This design was run with a modified .lib file in place of the original IHP SG13G2 PDK's. Gate delays, capacitances and power were changed (see the excerpt below), so these are not the results of the original IHP SG13G2. The PDK's .lef, .gds and wire RC files are unchanged.

File: config.mk
export PLATFORM = ihp-sg13g2
export DESIGN_NAME = regset_sequencer
export DESIGN_NICKNAME = d
export VERILOG_FILES = /design/src/rtl/regset_sequencer.sv
export SDC_FILE = /design/constraint.sdc
export NUM_CORES = 1
export LEC_CHECK = 0
export ABC_AREA = 0
export BUFFER_PORTS_ARGS = -buffer_cell sg13g2_buf_2
export CAP_MARGIN = 10
export CORE_UTILIZATION = 45
export CTS_BUF_LIST = sg13g2_buf_2
export DETAILED_ROUTE_END_ITERATION = 10
export GPL_TIMING_DRIVEN = 0
export LIB_FILES = /design/modified/sg13g2_stdcell_typ_1p20V_25C.lib
export PLACE_DENSITY = 0.74
export SLEW_MARGIN = 0
export SYNTH_ARGS = -nofsm -noshare
export SYNTH_HDL_FRONTEND = slang
export SYNTH_SLANG_ARGS = --single-unit
File: constraint.sdc
create_clock -name i_clk -period 2.5 [get_ports i_clk]
set_input_delay 0.125 -clock i_clk [delete_from_list [all_inputs] [get_ports i_clk]]
set_output_delay 0.125 -clock i_clk [all_outputs]
set_load 0.01 [all_outputs]
File: src/rtl/regset_sequencer.sv
// Register-file bus sequencer: round-robin arbitration between two requesters, then DRIVE/STROBE/DONE.
// Optional: define REGSET_SEQ_SELF_MOV_SKIP_EN to turn a MOV with rd==rs into a no-op.
module regset_sequencer #(
  parameter int DATA_W     = 16,
  parameter int SETTLE_CYC = 1
) (
  input  logic              i_clk,
  input  logic              i_nReset,
  input  logic              i_reqA,
  input  logic [1:0]        i_opA,
  input  logic [1:0]        i_rdA,
  input  logic [1:0]        i_rsA,
  input  logic [DATA_W-1:0] i_immA,
  output logic              o_ackA,
  input  logic              i_reqB,
  input  logic [1:0]        i_opB,
  input  logic [1:0]        i_rdB,
  input  logic [1:0]        i_rsB,
  input  logic [DATA_W-1:0] i_immB,
  output logic              o_ackB,
  output logic [1:0]        o_writeSel,
  output logic              o_we,
  output logic [1:0]        o_outSel,
  output logic              o_noe,
  output logic              o_immNoe,
  output logic [DATA_W-1:0] o_imm,
  output logic              o_capture,
  output logic              o_busy
);
  localparam int         SETTLE   = (SETTLE_CYC < 1 || SETTLE_CYC > 3) ? 1 : SETTLE_CYC;
  localparam logic [1:0] LAST_CNT = 2'(SETTLE - 1);

  localparam logic [1:0] S_IDLE   = 2'd0;
  localparam logic [1:0] S_DRIVE  = 2'd1;
  localparam logic [1:0] S_STROBE = 2'd2;
  localparam logic [1:0] S_DONE   = 2'd3;

  localparam logic [1:0] OP_MOV = 2'd0;
  localparam logic [1:0] OP_LDI = 2'd1;
  localparam logic [1:0] OP_RD  = 2'd2;
  localparam logic [1:0] OP_NOP = 2'd3;

  logic [1:0]        r_state, r_cnt, r_op, r_rd;
  logic              r_grantB, r_prioB;
  logic              r_ackA, r_ackB, r_we, r_noe, r_immNoe, r_capture, r_busy;
  logic [1:0]        r_writeSel, r_outSel;
  logic [DATA_W-1:0] r_imm;

  logic              w_grantA, w_grantB, w_skip;
  logic [1:0]        w_op, w_rd, w_rs;
  logic [DATA_W-1:0] w_imm;

  // r_prioB set means B wins a tie on the next arbitration
  always_comb begin
    w_grantA = i_reqA && (!i_reqB || !r_prioB);
    w_grantB = i_reqB && !w_grantA;
    w_op     = w_grantB ? i_opB  : i_opA;
    w_rd     = w_grantB ? i_rdB  : i_rdA;
    w_rs     = w_grantB ? i_rsB  : i_rsA;
    w_imm    = w_grantB ? i_immB : i_immA;
    w_skip   = (w_op == OP_NOP);
`ifdef REGSET_SEQ_SELF_MOV_SKIP_EN
    if (w_op == OP_MOV && w_rd == w_rs) w_skip = 1'b1;
`endif
  end

  always_ff @(posedge i_clk or negedge i_nReset) begin
    if (!i_nReset) begin
      r_state    <= S_IDLE;
      r_cnt      <= 2'd0;
      r_op       <= OP_NOP;
      r_rd       <= 2'd0;
      r_grantB   <= 1'b0;
      r_prioB    <= 1'b0;
      r_ackA     <= 1'b0;
      r_ackB     <= 1'b0;
      r_we       <= 1'b0;
      r_noe      <= 1'b1;
      r_immNoe   <= 1'b1;
      r_capture  <= 1'b0;
      r_busy     <= 1'b0;
      r_writeSel <= 2'd0;
      r_outSel   <= 2'd0;
      r_imm      <= '0;
    end else begin
      r_ackA <= 1'b0;
      r_ackB <= 1'b0;
      case (r_state)
        S_IDLE: begin
          if (w_grantA || w_grantB) begin
            r_grantB <= w_grantB;
            r_prioB  <= w_grantA;
            r_op     <= w_op;
            r_rd     <= w_rd;
            r_imm    <= w_imm;
            r_cnt    <= 2'd0;
            r_busy   <= 1'b1;
            if (w_skip) begin
              // No bus activity: complete on the next cycle
              r_ackA  <= w_grantA;
              r_ackB  <= w_grantB;
              r_state <= S_DONE;
            end else begin
              r_state <= S_DRIVE;
              if (w_op == OP_LDI) begin
                r_immNoe <= 1'b0;
              end else begin
                r_noe    <= 1'b0;
                r_outSel <= w_rs;
              end
            end
          end
        end
        S_DRIVE: begin
          if (r_cnt == LAST_CNT) begin
            r_state <= S_STROBE;
            if (r_op == OP_RD) begin
              r_capture <= 1'b1;
            end else begin
              r_we       <= 1'b1;
              r_writeSel <= r_rd;
            end
          end else begin
            r_cnt <= r_cnt + 2'd1;
          end
        end
        S_STROBE: begin
          r_we      <= 1'b0;
          r_capture <= 1'b0;
          r_noe     <= 1'b1;
          r_immNoe  <= 1'b1;
          r_ackA    <= !r_grantB;
          r_ackB    <= r_grantB;
          r_state   <= S_DONE;
        end
        default: begin
          r_busy  <= 1'b0;
          r_state <= S_IDLE;
        end
      endcase
    end
  end

  assign o_ackA     = r_ackA;
  assign o_ackB     = r_ackB;
  assign o_writeSel = r_writeSel;
  assign o_we       = r_we;
  assign o_outSel   = r_outSel;
  assign o_noe      = r_noe;
  assign o_immNoe   = r_immNoe;
  assign o_imm      = r_imm;
  assign o_capture  = r_capture;
  assign o_busy     = r_busy;
endmodule

File: ihp-sg13g2_excerpts/config.mk
# Excerpt of ihp-sg13g2/config.mk
# A value set with ?= is a default, which the design's own settings replace.
export DONT_USE_CELLS += \
sg13g2_lgcp_1 \
sg13g2_sighold \
sg13g2_slgcp_1 \
sg13g2_dfrbp_2
export IO_PLACER_V ?= Metal2
export IO_PLACER_H ?= Metal3
export CORE_MARGIN ?= 17.5
export PLACE_DENSITY ?= 0.65
export MIN_ROUTING_LAYER    ?= Metal2
export MAX_ROUTING_LAYER    ?= Metal5
File: ihp-sg13g2_excerpts/tech.lef
# Excerpt of ihp-sg13g2/lef/sg13g2_tech.lef
LAYER Metal2
  TYPE ROUTING ;
  DIRECTION VERTICAL ;
  PITCH 0.48 ;
  WIDTH 0.20 ;
END Metal2
LAYER Metal3
  TYPE ROUTING ;
  DIRECTION HORIZONTAL ;
  PITCH 0.42 ;
  WIDTH 0.20 ;
END Metal3
LAYER Metal4
  TYPE ROUTING ;
  DIRECTION VERTICAL ;
  PITCH 0.48 ;
  WIDTH 0.20 ;
END Metal4
LAYER Metal5
  TYPE ROUTING ;
  DIRECTION HORIZONTAL ;
  PITCH 0.42 ;
  WIDTH 0.20 ;
END Metal5
# Excerpt of ihp-sg13g2/lef/sg13g2_stdcell.lef
SITE CoreSite
  CLASS CORE ;
  SIZE 0.48 BY 3.78 ;
END CoreSite
File: ihp-sg13g2_excerpts/setRC.tcl
# Excerpt of ihp-sg13g2/setRC.tcl
# Resistance in kohm and capacitance in pF, per um of wire. Final timing uses extracted values instead.
set_layer_rc -layer Metal2 -resistance 2.53519E-03 -capacitance 1.69121E-04
set_layer_rc -layer Metal3 -resistance 1.54329E-03 -capacitance 1.82832E-04
set_layer_rc -layer Metal4 -resistance 6.31424E-04 -capacitance 1.66454E-04
set_layer_rc -layer Metal5 -resistance 6.84051E-04 -capacitance 8.57431E-05
set_wire_rc -signal -resistance 2.07259E-03 -capacitance 1.73072E-04
set_wire_rc -clock -resistance 2.48603E-03 -capacitance 1.44812E-04
File: ihp-sg13g2_excerpts/modified/cells.lib
/* modified .lib: these are not the original PDK's values */
/* Excerpt of the modified library that the flow read. It holds, for a selection of cell families,
   the type with the most total area after synthesis of run 1. It also covers part of the worst
   setup path after synthesis of run 1. Delay tables are given for some arcs of that path, cut to
   the rows and columns near its slews and loads. Of an arc's conditions, only those that set its
   delay on the path are kept. Further tables are examples, with their first few index points only.
   Other cells, attributes and tables are omitted. */
/* /design/modified/sg13g2_stdcell_typ_1p20V_25C.lib (modified) */
library (sg13g2_stdcell_typ_1p20V_25C) {
  delay_model : table_lookup;
  capacitive_load_unit (1,pf);
  leakage_power_unit : "1pW";
  time_unit : "1ns";
  voltage_unit : "1V";
  nom_voltage : 1.2;
  power_lut_template (POWER_7x7ds1) {
    variable_1 : input_transition_time;
    variable_2 : total_output_net_capacitance;
  }
  lu_table_template (TIMING_DELAY_7x7ds1) {
    variable_1 : input_net_transition;
    variable_2 : total_output_net_capacitance;
  }
  power_lut_template (passive_POWER_7x1ds1) {
    variable_1 : input_transition_time;
  }
  cell (sg13g2_a21o_1) {
    area : 12.7008;
    pin (X) {
      direction : "output";
      function : "((A1*A2)+B1)";
      max_capacitance : 0.3;
      timing () {
        related_pin : "A1";
        timing_sense : positive_unate;
        timing_type : combinational;
        when : "!B1";
        cell_rise (TIMING_DELAY_7x7ds1) {
          index_1 ("0.0186, 0.0966");
          index_2 ("0.001, 0.0234");
          values ( \
            "0.100961, 0.189325", \
            "0.145804, 0.234324" \
          );
        }
      }
    }
    pin (A1) {
      direction : "input";
      capacitance : 0.00312522;
    }
    pin (A2) {
      direction : "input";
      capacitance : 0.00322844;
    }
    pin (B1) {
      direction : "input";
      capacitance : 0.00302637;
    }
  }
  cell (sg13g2_a21oi_1) {
    area : 9.072;
    cell_leakage_power : 87.0025;
    pin (Y) {
      direction : "output";
      function : "!((A1*A2)+B1)";
      max_capacitance : 0.3;
    }
    pin (A1) {
      direction : "input";
      capacitance : 0.00346601;
    }
    pin (A2) {
      direction : "input";
      capacitance : 0.00350691;
    }
    pin (B1) {
      direction : "input";
      capacitance : 0.00331003;
    }
  }
  cell (sg13g2_and2_1) {
    area : 9.072;
    cell_leakage_power : 196.782;
    pin (X) {
      direction : "output";
      function : "(A*B)";
      max_capacitance : 0.3;
      timing () {
        related_pin : "A";
        timing_sense : positive_unate;
        timing_type : combinational;
        cell_rise (TIMING_DELAY_7x7ds1) {
          index_1 ("0.0186, 0.0966, 0.174");
          index_2 ("0.001, 0.0234");
          values ( \
            "0.0563529, 0.11482", \
            "0.0837141, 0.143008", \
            "0.101669, 0.161666" \
          );
        }
      }
    }
    pin (A) {
      direction : "input";
      capacitance : 0.0019832;
    }
    pin (B) {
      direction : "input";
      capacitance : 0.00197817;
    }
  }
  cell (sg13g2_buf_8) {
    area : 23.5872;
    cell_leakage_power : 484.883;
    pin (X) {
      direction : "output";
      function : "A";
      max_capacitance : 2.4;
      timing () {
        related_pin : "A";
        timing_sense : positive_unate;
        timing_type : combinational;
        cell_rise (TIMING_DELAY_7x7ds1) {
          index_1 ("0.0966, 0.174, 0.3294");
          index_2 ("0.001, 0.1872, 0.312");
          values ( \
            "0.100236, 0.179434, 0.226212", \
            "0.126555, 0.207854, 0.254532", \
            "0.164613, 0.250687, 0.296987" \
          );
        }
      }
      internal_power () {
        related_pin : "A";
        rise_power (POWER_7x7ds1) {
          index_1 ("0.0186, 0.0966, 0.174");
          index_2 ("0.001, 0.1872, 0.312");
          values ( \
            "0.0483469, 0.0538762, 0.0541559", \
            "0.0473945, 0.0512206, 0.0525436", \
            "0.0479896, 0.0504198, 0.0507219" \
          );
        }
      }
    }
    pin (A) {
      direction : "input";
      capacitance : 0.0099363;
    }
  }
  cell (sg13g2_dfrbpq_1) {
    area : 48.9888;
    cell_leakage_power : 581.988;
    pin (Q) {
      direction : "output";
      function : "IQ";
      max_capacitance : 0.3;
      timing () {
        related_pin : "CLK";
        timing_sense : non_unate;
        timing_type : rising_edge;
        cell_fall (TIMING_DELAY_7x7ds1) {
          index_1 ("0.0186, 0.0966");
          index_2 ("0.001, 0.0234, 0.039");
          values ( \
            "0.168171, 0.227939, 0.265667", \
            "0.209164, 0.26907, 0.306947" \
          );
        }
      }
    }
    pin (CLK) {
      direction : "input";
      capacitance : 0.00254811;
      internal_power () {
        rise_power (passive_POWER_7x1ds1) {
          index_1 ("0.0186, 0.0966, 0.174");
          values ( \
            "0.0138085, 0.0133256, 0.0133586" \
          );
        }
      }
    }
    pin (D) {
      direction : "input";
      capacitance : 0.00130605;
    }
    pin (RESET_B) {
      direction : "input";
      capacitance : 0.00467973;
    }
    ff (IQ,IQN) {
      clear : "RESET_B'";
      clocked_on : "CLK";
      next_state : "D";
    }
  }
  cell (sg13g2_inv_1) {
    area : 5.4432;
    cell_leakage_power : 89.4645;
    pin (Y) {
      direction : "output";
      function : "!(A)";
      max_capacitance : 0.3;
      timing () {
        related_pin : "A";
        timing_sense : negative_unate;
        timing_type : combinational;
        cell_rise (TIMING_DELAY_7x7ds1) {
          index_1 ("0.0186, 0.0966");
          index_2 ("0.001, 0.0234");
          values ( \
            "0.0236494, 0.0976314", \
            "0.0458084, 0.146486" \
          );
        }
      }
    }
    pin (A) {
      direction : "input";
      capacitance : 0.0025807;
    }
  }
  cell (sg13g2_mux2_1) {
    area : 18.144;
    cell_leakage_power : 300.534;
    pin (X) {
      direction : "output";
      function : "(!S*A0)+(S*A1)";
      max_capacitance : 0.3;
      timing () {
        related_pin : "A0";
        timing_sense : positive_unate;
        timing_type : combinational;
        cell_rise (TIMING_DELAY_7x7ds1) {
          index_1 ("0.0186, 0.0966");
          index_2 ("0.001, 0.0234");
          values ( \
            "0.0590995, 0.111927", \
            "0.0856657, 0.138743" \
          );
        }
      }
      internal_power () {
        related_pin : "S";
        rise_power (POWER_7x7ds1) {
          index_1 ("0.0186, 0.0966");
          index_2 ("0.001, 0.0234, 0.039");
          values ( \
            "0.00971214, 0.0101194, 0.0101488", \
            "0.00961441, 0.010001, 0.0100635" \
          );
        }
      }
    }
    pin (A0) {
      direction : "input";
      capacitance : 0.00325324;
    }
    pin (A1) {
      direction : "input";
      capacitance : 0.00337499;
    }
    pin (S) {
      direction : "input";
      capacitance : 0.00590886;
    }
  }
  cell (sg13g2_nand2b_1) {
    area : 9.072;
    cell_leakage_power : 119.615;
    pin (Y) {
      direction : "output";
      function : "!(!A_N*B)";
      max_capacitance : 0.3;
      timing () {
        related_pin : "A_N";
        timing_sense : positive_unate;
        timing_type : combinational;
        cell_rise (TIMING_DELAY_7x7ds1) {
          index_1 ("0.0186, 0.0966, 0.174");
          index_2 ("0.001, 0.0234, 0.039");
          values ( \
            "0.0427137, 0.0964017, 0.132089", \
            "0.0700617, 0.124218, 0.160058", \
            "0.0873095, 0.141961, 0.177745" \
          );
        }
      }
    }
    pin (A_N) {
      direction : "input";
      capacitance : 0.00186101;
    }
    pin (B) {
      direction : "input";
      capacitance : 0.00251106;
    }
  }
  cell (sg13g2_nor2_1) {
    area : 7.2576;
    cell_leakage_power : 89.5574;
    pin (Y) {
      direction : "output";
      function : "!(A+B)";
      max_capacitance : 0.3;
    }
    pin (A) {
      direction : "input";
      capacitance : 0.00279743;
    }
    pin (B) {
      direction : "input";
      capacitance : 0.00268554;
    }
  }
  cell (sg13g2_nor2_2) {
    area : 10.8864;
    pin (Y) {
      direction : "output";
      function : "!(A+B)";
      max_capacitance : 0.3;
      timing () {
        related_pin : "B";
        timing_sense : negative_unate;
        timing_type : combinational;
        cell_rise (TIMING_DELAY_7x7ds1) {
          index_1 ("0.0186, 0.0966, 0.174");
          index_2 ("0.001, 0.0234, 0.039");
          values ( \
            "0.0323033, 0.10329, 0.150774", \
            "0.0536483, 0.138572, 0.187122", \
            "0.0646318, 0.168078, 0.220922" \
          );
        }
      }
    }
    pin (A) {
      direction : "input";
      capacitance : 0.00533905;
    }
    pin (B) {
      direction : "input";
      capacitance : 0.00515597;
    }
  }
  cell (sg13g2_o21ai_1) {
    area : 9.072;
    cell_leakage_power : 173.497;
    pin (Y) {
      direction : "output";
      function : "!((A1+A2)*B1)";
      max_capacitance : 0.3;
      timing () {
        related_pin : "A1";
        timing_sense : negative_unate;
        timing_type : combinational;
        cell_rise (TIMING_DELAY_7x7ds1) {
          index_1 ("0.0186, 0.0966, 0.174");
          index_2 ("0.001, 0.0234, 0.039");
          values ( \
            "0.070852, 0.237045, 0.350843", \
            "0.101069, 0.271394, 0.385492", \
            "0.120717, 0.300791, 0.415307" \
          );
        }
      }
    }
    pin (A1) {
      direction : "input";
      capacitance : 0.00401214;
    }
    pin (A2) {
      direction : "input";
      capacitance : 0.00397531;
    }
    pin (B1) {
      direction : "input";
      capacitance : 0.00381946;
    }
  }
  cell (sg13g2_or2_1) {
    area : 9.072;
    cell_leakage_power : 142.47;
    pin (X) {
      direction : "output";
      function : "(A+B)";
      max_capacitance : 0.3;
      timing () {
        related_pin : "A";
        timing_sense : positive_unate;
        timing_type : combinational;
        cell_rise (TIMING_DELAY_7x7ds1) {
          index_1 ("0.0186, 0.0966, 0.174");
          index_2 ("0.001, 0.0234, 0.039");
          values ( \
            "0.040584, 0.0880855, 0.119357", \
            "0.0673419, 0.11522, 0.14653", \
            "0.0845978, 0.133102, 0.164382" \
          );
        }
      }
    }
    pin (A) {
      direction : "input";
      capacitance : 0.00293781;
    }
    pin (B) {
      direction : "input";
      capacitance : 0.00273357;
    }
  }
}
The following results are with the modified .lib, not the original.
# Use of the excerpt's cells after synthesis of run 1
synth_cell_usage:
  columns: ["cell", "count", "area_um2"]
  rows:
  - ["dfrbpq_1", 37, 1812.6]
  - ["mux2_1", 41, 743.9]
  - ["buf_8", 5, 117.9]
  - ["nand2b_1", 11, 99.8]
  - ["o21ai_1", 11, 99.8]
  - ["a21oi_1", 7, 63.5]
  - ["nor2_1", 7, 50.8]
  - ["a21o_1", 3, 38.1]
  - ["inv_1", 4, 21.8]
  - ["and2_1", 2, 18.1]
  - ["nor2_2", 1, 10.9]
  - ["or2_1", 1, 9.1]
  - ["types not in the excerpt (7)", 26, 232.2]
  - ["all cells", 156, 3318.5]

# Slew, load and delay along the worst setup path after synthesis of run 1
# Ideal clock, no wire load.
synth_path_start:
  path_type: "flip-flop to flip-flop"
  launch_clock_arrival_ns: 0.0000
synth_path_arcs:
  columns: ["cell", "pins", "edges", "input_transition_ns", "load_pF", "cell_delay_ns"]
  rows:
  - ["dfrbpq_1", "CLK to Q", "rise to fall", 0.0000, 0.0246, 0.2211]
  - ["nor2_2", "B to Y", "fall to rise", 0.0898, 0.0218, 0.1296]
  - ["nor2b_2", "B_N to Y", "rise to rise", 0.1184, 0.0202, 0.1878]
  - ["buf_8", "A to X", "rise to rise", 0.1077, 0.0568, 0.1278]
  - ["a21o_1", "A1 to X", "rise to rise", 0.0478, 0.0013, 0.1190]
synth_path_end:
  t_arrival_ns: 0.7854
  required_time_ns: 2.3710
  path_slack_ns: 1.5856

The following results are with the modified .lib, not the original.
==> metrics.md, run 1 <==
| Metric | Value |
|---|---|
| Core ar. | around 7000 µm² |
| Max-cap violations | 0 |
| Total CTS buffers | 9 |
| Reg2reg start | r_state[1] |
| Least-Margin Pin Slew | between 0.2 and 0.3 ns |
| Yosys reg bits | 37 |
| Final #Nets | between 200 and 300 |
| Max FO, Critical Path | 8 |
| Non-filler cells, final | 252 |
| Crit end category | flop |
| Netlist cell types | 19 |
| Leakage | roughly 180 nW |
| DIE AREA | 14610 µm² |
| First-pass GRT wire length | roughly 10000 µm |
| H-tree depth | 3 |
| Peak Freq | about 740 MHz |
| # Taps | 0 |
| Hold_buf cts | 0 |
| Clock Latency Late Sink | around 0.27 ns |
| Num rows | 22 |
| HP Class | input pin to async pin |
| Avg Cell Area, Syn | roughly 21 µm² |
| R2r setup slk | 1.16 ns |
| Area contributors post-synth | dfrbpq_1, mux2_1, buf_8 |
| Final Core Density | 58.55% |
| Share of layout cells above drive strength 1 | approximately 36% |
| Post-Syn Area | between 3000 and 4000 µm² |
| Yosys warning count | 1 |
| IO Port Bufs | 74 |
| Share of the synthesized area in the top cell type | a little over half |
| Area grow syn2layout | 25.37% |
| # DRC | 0 |
| Slew Viols, Final | 0 |
| Deepest clock path buffer count | 2 |
| Yosys top cell by area | dfrbpq_1 |
| Detailed Place HPWL | between 5000 and 6000 µm |
| Initial antenna violation count | 0 |
| Total global-route track usage | ~6.5% |
| Clock transition at path regs | ~0.060 ns |
| Commonest non-fill, non-tap cell in the layout | buf_2 |
| Worst Reg2Reg Path Length in Cells | 5 |
| Reg2reg end | r_state[1] |
| Post-Syn Nets | 204 |
| Detailed router's first-iteration violation count | just over 70 |
| Setup violators final | 0 |
| WL/cell | 26.06 µm |
| Largest net degree at the start of global routing | 9 |
| Cell Pwr Density | 625.3 nW/µm² |
| Initial Utilization | between 40% and 50% |
| CTS tree | built |
| CP Launch Type | flop |
| Inst Count DP | 240 |
| ANT cells | 0 |
| Total routed wirelength | 6568 µm |
| GR Overflow Total | 0 |
| Critical path origin | r_state[1] |
| Final period util | a little over half |
| Die Y | ~120 µm |
| Clock root cell | buf_2 |
| Setup TNS | 0 ns |
| Placer Congestion | slightly above 0.5 |
| I/O pin count | between 70 and 80 |
| Slew HR | between 80% and 90% |
| Critical path type | flop to flop |
| Clock skew | 0.008314 ns |
| DRT Pass-1 Iters | 4 |
| Pins over their fanout limit | 0 |
| Tmin final | 1.344 ns |
| Required time of the critical path | 2.64 ns |
| Sink Count | 37 |
| Die X | ~120 µm |
| Worst vdd ir | 0.006867 V |
| Number of global-route vias before repair | roughly 1500 |
| Routed vias/inst | 5.440 |
| Most frequent cells in the layout | buf_2, mux2_1, dfrbpq_1 |
| Seq/Total Area, Yosys | between 50% and 60% |
| Syn Inst Count | 156 |
| Final Hold Viols | 0 |
| Worst EP arrival | around 1.5 ns |
| CP Capture Point | r_state[1] |
| Pre-CTS WS | 1.167 ns |
| Final WS setup | 1.156 ns |
| Via Count | roughly 1400 |
| Setup Buffers After CTS | 0 |
| Unrepaired setup endpoints after global routing | false |
| DRT antenna net count | 0 |
| PostCTS Resize Cnt | 0 |
| Status | complete, no violations |
[critical path, stage by stage, from the launching register on]
cell,delay [ns]
dfrbpq_1,0.27
nor2_2,0.18
nor2b_2,0.21
buf_8,0.12
buf_1,0.23
a21o_1,0.21
[final cells by class]
type                            instances  area, µm²
Fill cell                             398       2945
Sequential cell                        37       1813
Multi-Input combinational cell        110       1366
Timing Repair Buffer                   84      743.9
Buffer                                  5      117.9
Clock buffer                            9      81.65
Inverter                                4      21.77
Clock inverter                          3      16.33
[state kept, by name, summed over array words and instances (netlist names), 2 cells and up]
register and count:
o_writeSel 2, r_rd 2, r_cnt 2, o_imm 16, r_op 2, r_state 2, o_outSel 2
[metrics by stage]
step	total power [mW]	instance area (µm²)	hold slack, ns
finish	2.602	4160	0.06108
global route	2.731	4160	0.02367
CTS	2.632	4160	0.05269
detailed placement	2.417	4062	0.2889
global placement	2.386	3990	0.2768
floorplan	2.082	3319	0.2307
[Yosys cell counts]
| cell type | number |
|---|---|
| nand2b_1 | 11 |
| nand4_1 | 2 |
| o21ai_1 | 11 |
| dfrbpq_1 | 37 |
| nor2_2 | 1 |
| mux2_1 | 41 |
| inv_1 | 4 |
| a21o_1 | 3 |
| nor2b_1 | 3 |
| nor2_1 | 7 |
| nand2_1 | 12 |
| nand3b_1 | 2 |
| nor2b_2 | 1 |
| nand3_1 | 4 |
| and2_1 | 2 |
| a21oi_1 | 7 |
| or2_1 | 1 |
| buf_8 | 5 |
| a22oi_1 | 2 |
[routing by layer]
metal	up-vias	GRT usage, %	wire (µm)
Metal1	764	-	-
Metal3	17	9.619	2675
Metal5	-	0	0
Metal4	0	0.09814	71
Metal2	590	17.34	3821
[how the worst min path moves through the flow]
| stage | start | endpoint | cells past startpoint |
|---|---|---|---|
| floorplan | i_nReset | o_ackA | 0 |
| global placement | o_we | o_we | 2 |
| detailed placement | o_immNoe | o_immNoe | 2 |
| CTS | i_nReset | r_state[1] | 1 |
| global route | i_nReset | r_state[1] | 1 |
| finish | i_nReset | r_state[1] | 1 |
[cell families (layout without fill, tap and decap cells)]
family	count (synthesis)	count (layout)	synth area share, %
AND/OR/NAND/NOR	46	46	12.03
multiplexers	41	41	22.42
flip-flops	37	37	54.62
AO/OA/AOI/OAI	23	23	6.723
buffers and inverters	9	105	4.210
[where the power goes]
group / switching, mW / internal, mW
Clock: 0.121 / 0.0984
Sequential: 0.104 / 1.47
Combinational: 0.303 / 0.505
Power figures use the tool's default switching activity.
==> inputs of run 2 (changes only) <==
--- a/config.mk
+++ b/config.mk
@@ -5,7 +5,7 @@
 export SDC_FILE = /design/constraint.sdc
 export NUM_CORES = 1
 export LEC_CHECK = 0
-export ABC_AREA = 0
+export ABC_AREA = 1
 export BUFFER_PORTS_ARGS = -buffer_cell sg13g2_buf_2
 export CAP_MARGIN = 10
 export CORE_UTILIZATION = 45
@@ -13,7 +13,7 @@
 export DETAILED_ROUTE_END_ITERATION = 10
 export GPL_TIMING_DRIVEN = 0
 export LIB_FILES = /design/modified/sg13g2_stdcell_typ_1p20V_25C.lib
-export PLACE_DENSITY = 0.74
+export PLACE_DENSITY = 0.73
 export SLEW_MARGIN = 0
 export SYNTH_ARGS = -nofsm -noshare
 export SYNTH_HDL_FRONTEND = slang
==> constraint.sdc (replaced) <==
create_clock -name i_clk -period 1.4 [get_ports i_clk]
set_input_delay 0.07 -clock i_clk [delete_from_list [all_inputs] [get_ports i_clk]]
set_output_delay 0.07 -clock i_clk [all_outputs]
set_load 0.01 [all_outputs]
The following results are with the modified .lib, not the original.
==> run 2 against run 1 <==
Die area increased by 3.6%. Clock power up 80%. Wire length grew 13%. Hold slack got worse by 0.013 ns. Setup slack worse by 1.1 ns. Clock skew down 0.00084 ns. Via count grew 24%. Largest cell class unchanged.
==> metrics.md, run 2 <==
| Metric | Value |
|---|---|
| Status | complete, no violations (unchanged) |
| Core ar. | 7265 µm² (was 7105 µm²) |
| Avg Cell Area, Syn | 15.56 µm² (was 21.27 µm²) |
| Reg2reg start | r_prioB (was r_state[1]) |
| Largest net degree at the start of global routing | 9 (unchanged) |
| Total power | 4.580 mW (was 2.602 mW) |
| Ys flop type | dfrbpq_1 (unchanged) |
| Post-Syn Area | 3485 µm² (was 3319 µm²) |
| Max-cap violations | 0 (unchanged) |
| Slew Viols, Final | 0 (unchanged) |
| Total CTS buffers | 9 (unchanged) |
| Non-filler cells, final | 326 (was 252) |
| Hold endpoint | o_imm[3] |
| H-tree depth | 3 (unchanged) |
| Share of layout cells above drive strength 1 | 32.82% (was 35.71%) |
| Number of global-route vias before repair | 1825 (was 1543) |
| Cell Area, Placed | 4258 µm² (was 4062 µm²) |
| Yosys reg bits | 37 (unchanged) |
| Final Core Density | 60.49% (was 58.55%) |
| Worst Reg2Reg Path Length in Cells | 11 (was 5) |
| Initial Utilization | 47.98% (was 46.71%) |
| Cell Pwr Density | 1042 nW/µm² (was 625.3 nW/µm²) |
| DRT Pass-1 Iters | 4 (unchanged) |
| Unrepaired setup endpoints after global routing | false (unchanged) |
| Inst Count DP | 312 (was 240) |
| Area grow syn2layout | 26.08% (was 25.37%) |
| Largest register FFs | 16 (unchanged) |
| Total global-route track usage | 6.864% (was 6.533%) |
| Placer Congestion | 0.5363 (was 0.5198) |
| R2r setup slk | 0.13 ns (was 1.16 ns) |
| Most frequent cells in the layout | buf_2, o21ai_1, nand2_1 (was buf_2, mux2_1, dfrbpq_1) |
| Commonest non-fill, non-tap cell in the layout | buf_2 (unchanged) |
| Post-Syn Nets | 272 (was 204) |
| Worst EP arrival | 1.42 ns (was 1.48 ns) |
| # DRC | 0 (unchanged) |
| DRT antenna net count | 0 (unchanged) |
| ANT cells | 0 (unchanged) |
| HP Class | input pin to flop (was input pin to async pin) |
| Hold depth | 4 |
| Synth cell count leaders | o21ai_1, nand2_1, dfrbpq_1 (was mux2_1, dfrbpq_1, nand2_1) |
| Die Y | 123.0 µm (was 120.9 µm) |
| Least-Margin Pin Slew | 0.2366 ns (was 0.2816 ns) |
| XOR/XNOR Fraction of Synth Area | 0% (unchanged) |
| Deepest clock path buffer count | 2 (unchanged) |
| Pins over their fanout limit | 0 (unchanged) |
| Via Count | 1704 (was 1371) |
| Clock transition at path regs | 0.06 ns (about the same) |
| Mux cell area share after synthesis | 0% (was 22.42%) |
| CP Launch Type | input pin (was flop) |
| Clock skew | 0.007479 ns (was 0.008314 ns) |
| Leakage | 178.4 nW (was 179.9 nW) |
| Netlist cell types | 22 (was 19) |
| Max FO, Critical Path | 8 (unchanged) |
| Sink Count | 37 (unchanged) |
| Main combinational cell family by area after synthesis | simple AND/OR/NAND/NOR gates (was multiplexers) |
| Die X | 123.0 µm (was 120.9 µm) |
| Syn Inst Count | 224 (was 156) |
| DIE AREA | 15130 µm² (was 14610 µm²) |
| # Taps | 0 (unchanged) |
| Detailed router's first-iteration violation count | 63 (was 72) |
| Num rows | 22 (unchanged) |
| Peak Freq | ~770 MHz |
| Worst vdd ir | 0.008817 V (was 0.006867 V) |
| Final Cell Area | 4394 µm² (was 4160 µm²) |
| Yosys top cell by area | dfrbpq_1 (unchanged) |
| CTS tree | built (unchanged) |
| Reg2reg end | o_imm[5] (was r_state[1]) |
| Post-synthesis compound-gate area fraction | 14.00% (was 6.723%) |
| Required time of the critical path | 1.52 ns (was 2.64 ns) |
| Setup Buffers After CTS | 0 (unchanged) |
| Clock root cell | buf_2 (unchanged) |
| Detailed Place HPWL | 6085 µm (was 5476 µm) |
| Clock Latency Late Sink | 0.27 ns (about the same) |
| Min-delay src | i_immB[3] |
| I/O pin count | 75 (unchanged) |
| Cell with the most instances after synthesis | o21ai_1 (was mux2_1) |
| Initial antenna violation count | 0 (unchanged) |
| Yosys warning count | 1 (unchanged) |
| WL/cell | 22.85 µm (was 26.06 µm) |
| Area contributors post-synth | dfrbpq_1, o21ai_1, nand2_1 (was dfrbpq_1, mux2_1, buf_8) |
| Final #Nets | 373 (was 299) |
| Setup violators final | 0 (unchanged) |
| Post-synthesis simple-gate area fraction | 21.86% (was 12.03%) |
| Seq/Total Area, Yosys | 52.00% (was 54.62%) |
| Routed vias/inst | 5.227 (was 5.440) |
| Share of the synthesized area in the top cell type | 52.00% (was 54.62%) |
| First-pass GRT wire length | 11540 µm (was 10070 µm) |
| Critical path type | input pin to flop (was flop to flop) |
| GR Overflow Total | 0 (unchanged) |
| Final Hold Viols | 0 (unchanged) |
| Tmin final | ~1.3 ns |
| Total routed wirelength | 7449 µm (was 6568 µm) |
| Slew HR | 90.56% (was 88.77%) |
| Crit end category | flop (unchanged) |
| IO Port Bufs | 74 (unchanged) |
| Final period util | 92.56% |
[run 2: changes by cell type after synthesis, sizes merged, moves of 6 or more]
cell and delta:
mux2 -41, o21ai +39, nand2 +32, inv +31, nand2b +15, nand3 +8
a21oi -6
[run 2: how the worst max path moves through the flow]
stage / start / to / slack [ns] / cells after the start
3_5_place_dp: r_prioB / o_imm[5] / -0.07 / 10
3_3_place_gp: r_prioB / o_outSel[0] / 0.49 / 8
2_1_floorplan: r_prioB / o_imm[10] / 0.60 / 8
4_1_cts: r_prioB / o_imm[5] / 0.03 / 10
6_report: i_reqA / o_imm[5] / 0.10 / 12
5_1_grt: r_prioB / o_imm[5] / 0.02 / 11
[run 2: worst max-delay path: stages]
cell and delay [ns]:
dlygate4sd3_1 0.37, buf_2 0.09, nand2_2 0.07, nand2_2 0.05, buf_8 0.08, buf_2 0.20, inv_16 0.08, buf_8 0.09
buf_1 0.14, nand2b_1 0.05, inv_1 0.04, o21ai_1 0.10
[run 2: area by class of cell]
| type | count | area, µm² |
|---|---|---|
| buffer | 9 | 192.3 |
| clock inverter | 3 | 16.33 |
| sequential | 37 | 1813 |
| clock buffer | 9 | 81.65 |
| fill | 406 | 2870 |
| inverter | 35 | 230.4 |
| multi-input combinational | 143 | 1250 |
| timing repair buffer | 90 | 811.0 |
[run 2: repair_timing]
| action | CTS | global route |
|---|---|---|
| hold buffers | 0 | 2 |
| hold endpoints to repair | 0 | 2 |
| cloned | 0 | 0 |
| endpoints found under the setup margin | 16 | 14 |
| gates resized for setup | 1 | 2 |
[run 2: per-stage QoR]
step | hold slack, ns | worst slack [ns] | TNS (ns)
after floorplan | 0.1757 | 0.5965 | 0
after global placement | 0.2745 | 0.4939 | 0
after detailed placement | 0.2815 | -0.07227 | -0.7847
after CTS | 0.01281 | 0.03399 | 0
after global routing | 0.01890 | 0.01698 | 0
final | 0.04831 | 0.1042 | 0
[run 2: logic make-up (layout without fill, tap and decap cells)]
group                  Yosys count  in the layout
AOI/OAI and AO/OA               53             53
buffers and inverters           44            146
DFF                             37             37
and+or+nand+nor                 90             90
[run 2: per-layer routing]
metal	share of wire, %	global-route usage [%]	up-vias	wire length [µm]
Metal3	47	11.38	20	3534
Metal4	1.3	0	0	100
Metal2	51	16.72	741	3814
Metal1	-	-	943	-
Metal5	0	0	-	0
[run 2: where the power goes]
group          internal (mW)  total [mW]  switching [mW]
logic                  0.712        1.41           0.702
clock network          0.176       0.394           0.218
registers               2.62        2.77           0.150
==> inputs of run 3 (changes only) <==
--- a/config.mk
+++ b/config.mk
@@ -13,7 +13,7 @@
 export DETAILED_ROUTE_END_ITERATION = 10
 export GPL_TIMING_DRIVEN = 0
 export LIB_FILES = /design/modified/sg13g2_stdcell_typ_1p20V_25C.lib
-export PLACE_DENSITY = 0.73
+export PLACE_DENSITY = 0.82
 export SLEW_MARGIN = 0
 export SYNTH_ARGS = -nofsm -noshare
 export SYNTH_HDL_FRONTEND = slang
The following results are with the modified .lib, not the original.
==> run 3 against run 2 <==
Global-route usage increased by 0.33 points. Wire length increased by 2.8%. Die area unchanged. Combinational power about the same. First-iteration DRC count decreased by 17%. Highest routed layer unchanged. Critical endpoint is now o_imm[10]. Non-clock buffer count increased by 2.
==> metrics.md, run 3 (same netlist as run 2, synthesis figures left out) <==
| Metric | Value |
|---|---|
| Crit end category | flop (unchanged) |
| Num rows | 22 (unchanged) |
| Core ar. | 7265 µm² (unchanged) |
| GR Overflow Total | 0 (unchanged) |
| Setup TNS | 0 ns (unchanged) |
| Setup violators final | 0 (unchanged) |
| Largest register FFs | 16 (unchanged) |
| CTS tree | built (unchanged) |
| Detailed router's first-iteration violation count | 52 (was 63) |
| First-pass GRT wire length | 11980 µm (was 11540 µm) |
| Cell Pwr Density | 1038 nW/µm² (was 1042 nW/µm²) |
| Final Core Density | 60.94% (was 60.49%) |
| Pins over their fanout limit | 0 (unchanged) |
| Max-cap violations | 0 (unchanged) |
| Commonest non-fill, non-tap cell in the layout | buf_2 (unchanged) |
| DRT Pass-1 Iters | 4 (unchanged) |
| Sink Count | 37 (unchanged) |
| Total global-route track usage | 7.193% (was 6.864%) |
| Comb power frac | 31.0% (was 30.9%) |
| Final #Nets | 375 (was 373) |
| Tmin final | 1.319 ns (was 1.296 ns) |
| IO Port Bufs | 74 (unchanged) |
| Clock Latency Late Sink | 0.28 ns (was 0.27 ns) |
| Initial antenna violation count | 0 (unchanged) |
| Initial Utilization | 47.98% (unchanged) |
| Detailed Place HPWL | 6147 µm (was 6085 µm) |
| Worst vdd ir | 0.008561 V (was 0.008817 V) |
| DIE AREA | 15130 µm² (unchanged) |
| Clock skew | 0.007164 ns (was 0.007479 ns) |
| DRT antenna net count | 0 (unchanged) |
| I/O pin count | 75 (unchanged) |
| Total routed wirelength | 7655 µm (was 7449 µm) |
| Least-Margin Pin Slew | 0.2440 ns (was 0.2366 ns) |
| Deepest clock path buffer count | 2 (unchanged) |
| HP Class | input pin to flop (unchanged) |
| Worst EP arrival | 1.45 ns (was 1.42 ns) |
| Final period util | 94.23% (was 92.56%) |
| Pre-CTS WS | -0.03692 ns (was -0.07227 ns) |
| Placer Congestion | 0.5641 (was 0.5363) |
| Hold_ws | 0.03657 ns (was 0.04831 ns) |
| H-tree depth | 3 (unchanged) |
| Critical path type | input pin to flop (unchanged) |
| Max FO, Critical Path | 8 (unchanged) |
| Routed vias/inst | 5.223 (was 5.227) |
| Die X | 123.0 µm (unchanged) |
| Clock share of power | 8.8% (was 8.6%) |
| Total CTS buffers | 9 (unchanged) |
| Required time of the critical path | 1.53 ns (was 1.52 ns) |
| Flop pwr share | 60.2% (was 60.5%) |
| WL/cell | 23.34 µm (was 22.85 µm) |
| Share of layout cells above drive strength 1 | 32.62% (was 32.82%) |
| Leakage | 178.0 nW (was 178.4 nW) |
| Total power | 4.594 mW (was 4.580 mW) |
| Final WS setup | 0.08084 ns (was 0.1042 ns) |
| Clock transition at path regs | 0.06 ns (about the same) |
| Unrepaired setup endpoints after global routing | false (unchanged) |
| Number of global-route vias before repair | 1895 (was 1825) |
| Via Count | 1713 (was 1704) |
| Most frequent cells in the layout | buf_2, o21ai_1, nand2_1 (unchanged) |
| # DRC | 0 (unchanged) |
| Final Hold Viols | 0 (unchanged) |
| Switching power total | 1.081 mW (was 1.070 mW) |
| Die Y | 123.0 µm (unchanged) |
| CP Launch Type | input pin (unchanged) |
| Slew HR | 90.27% (was 90.56%) |
| Clock root cell | buf_2 (unchanged) |
| Slew Viols, Final | 0 (unchanged) |
| Switch share | 23.54% (was 23.37%) |
| P_int | 3.512 mW (was 3.509 mW) |
| Peak Freq | 758.1 MHz (was 771.7 MHz) |
| Status | complete, no violations (unchanged) |
| R2r setup slk | 0.13 ns (about the same) |
| # Taps | 0 (unchanged) |
| Area grow syn2layout | 27.02% (was 26.08%) |
| Largest net degree at the start of global routing | 9 (unchanged) |
| ANT cells | 0 (unchanged) |
[run 3: cell count changes in the layout (fill, tap and decap cells not counted), sizes merged]
| cell | delta |
|---|---|
| dlygate4sd3 | +2 |
[run 3: critical path, cell delays in order]
cell and delay [ns]:
dlygate4sd3_1 0.39, buf_2 0.10, nand2_2 0.07, nand2_2 0.05, buf_8 0.08, buf_2 0.18
inv_16 0.07, buf_8 0.09, buf_1 0.15, nand2b_1 0.06, inv_1 0.04, o21ai_1 0.10
[run 3: power groups by stage]
| stage | clock, mW | sequential [mW] | combinational [mW] |
|---|---|---|---|
| after floorplan | 0 | 2.84 | 0.754 |
| after global placement | 0 | 2.79 | 1.34 |
| after detailed placement | 0 | 2.80 | 1.43 |
| after CTS | 0.416 | 2.77 | 1.43 |
| after global routing | 0.465 | 2.80 | 1.59 |
| final | 0.405 | 2.77 | 1.42 |
[run 3: path summary, 6_finish.rpt]
| check | from | to | cells past startpoint |
|---|---|---|---|
| setup reg to reg | r_prioB | o_imm[10] | 11 |
| hold / removal | i_rdB[0] | r_rd[0] | 4 |
| setup / recovery | i_reqA | o_imm[10] | 12 |
| max in group asynchronous | i_nReset | o_writeSel[0] | 4 |
| hold reg to reg | o_noe | o_noe | 2 |
| min in group asynchronous | i_nReset | o_outSel[0] | 2 |
[run 3: what timing repair did]
| item | CTS | global route |
|---|---|---|
| setup endpoints to repair | 15 | 11 |
| endpoints found under the hold margin | 1 | 2 |
| hold buffers | 1 | 3 |
| resized for setup | 1 | 2 |
| setup buffers | 0 | 0 |
[run 3: per-stage QoR]
stage,instances,instance area [µm²]
after floorplan,224,3485
after global placement,298,4157
after detailed placement,312,4258
after CTS,325,4375
after global routing,328,4427
final,328,4427
[run 3: cell type report]
type | count | area, µm²
Buffer | 9 | 192.3
Clock buffer | 9 | 81.65
Clock inverter | 3 | 16.33
Fill cell | 397 | 2838
Inverter | 35 | 230.4
Multi-Input combinational cell | 143 | 1250
Sequential cell | 37 | 1813
Timing Repair Buffer | 92 | 843.7
[run 3: layer usage]
metal   wire (µm)  global-route usage, %  vias to the layer above  part of all wire, %
Metal1          -                      -                      944                    -
Metal2       3915                  17.33                      740                   51
Metal3       3595                  12.07                       29                   47
Metal4        143                      0                        0                  1.9
Metal5          0                      0                        -                    0
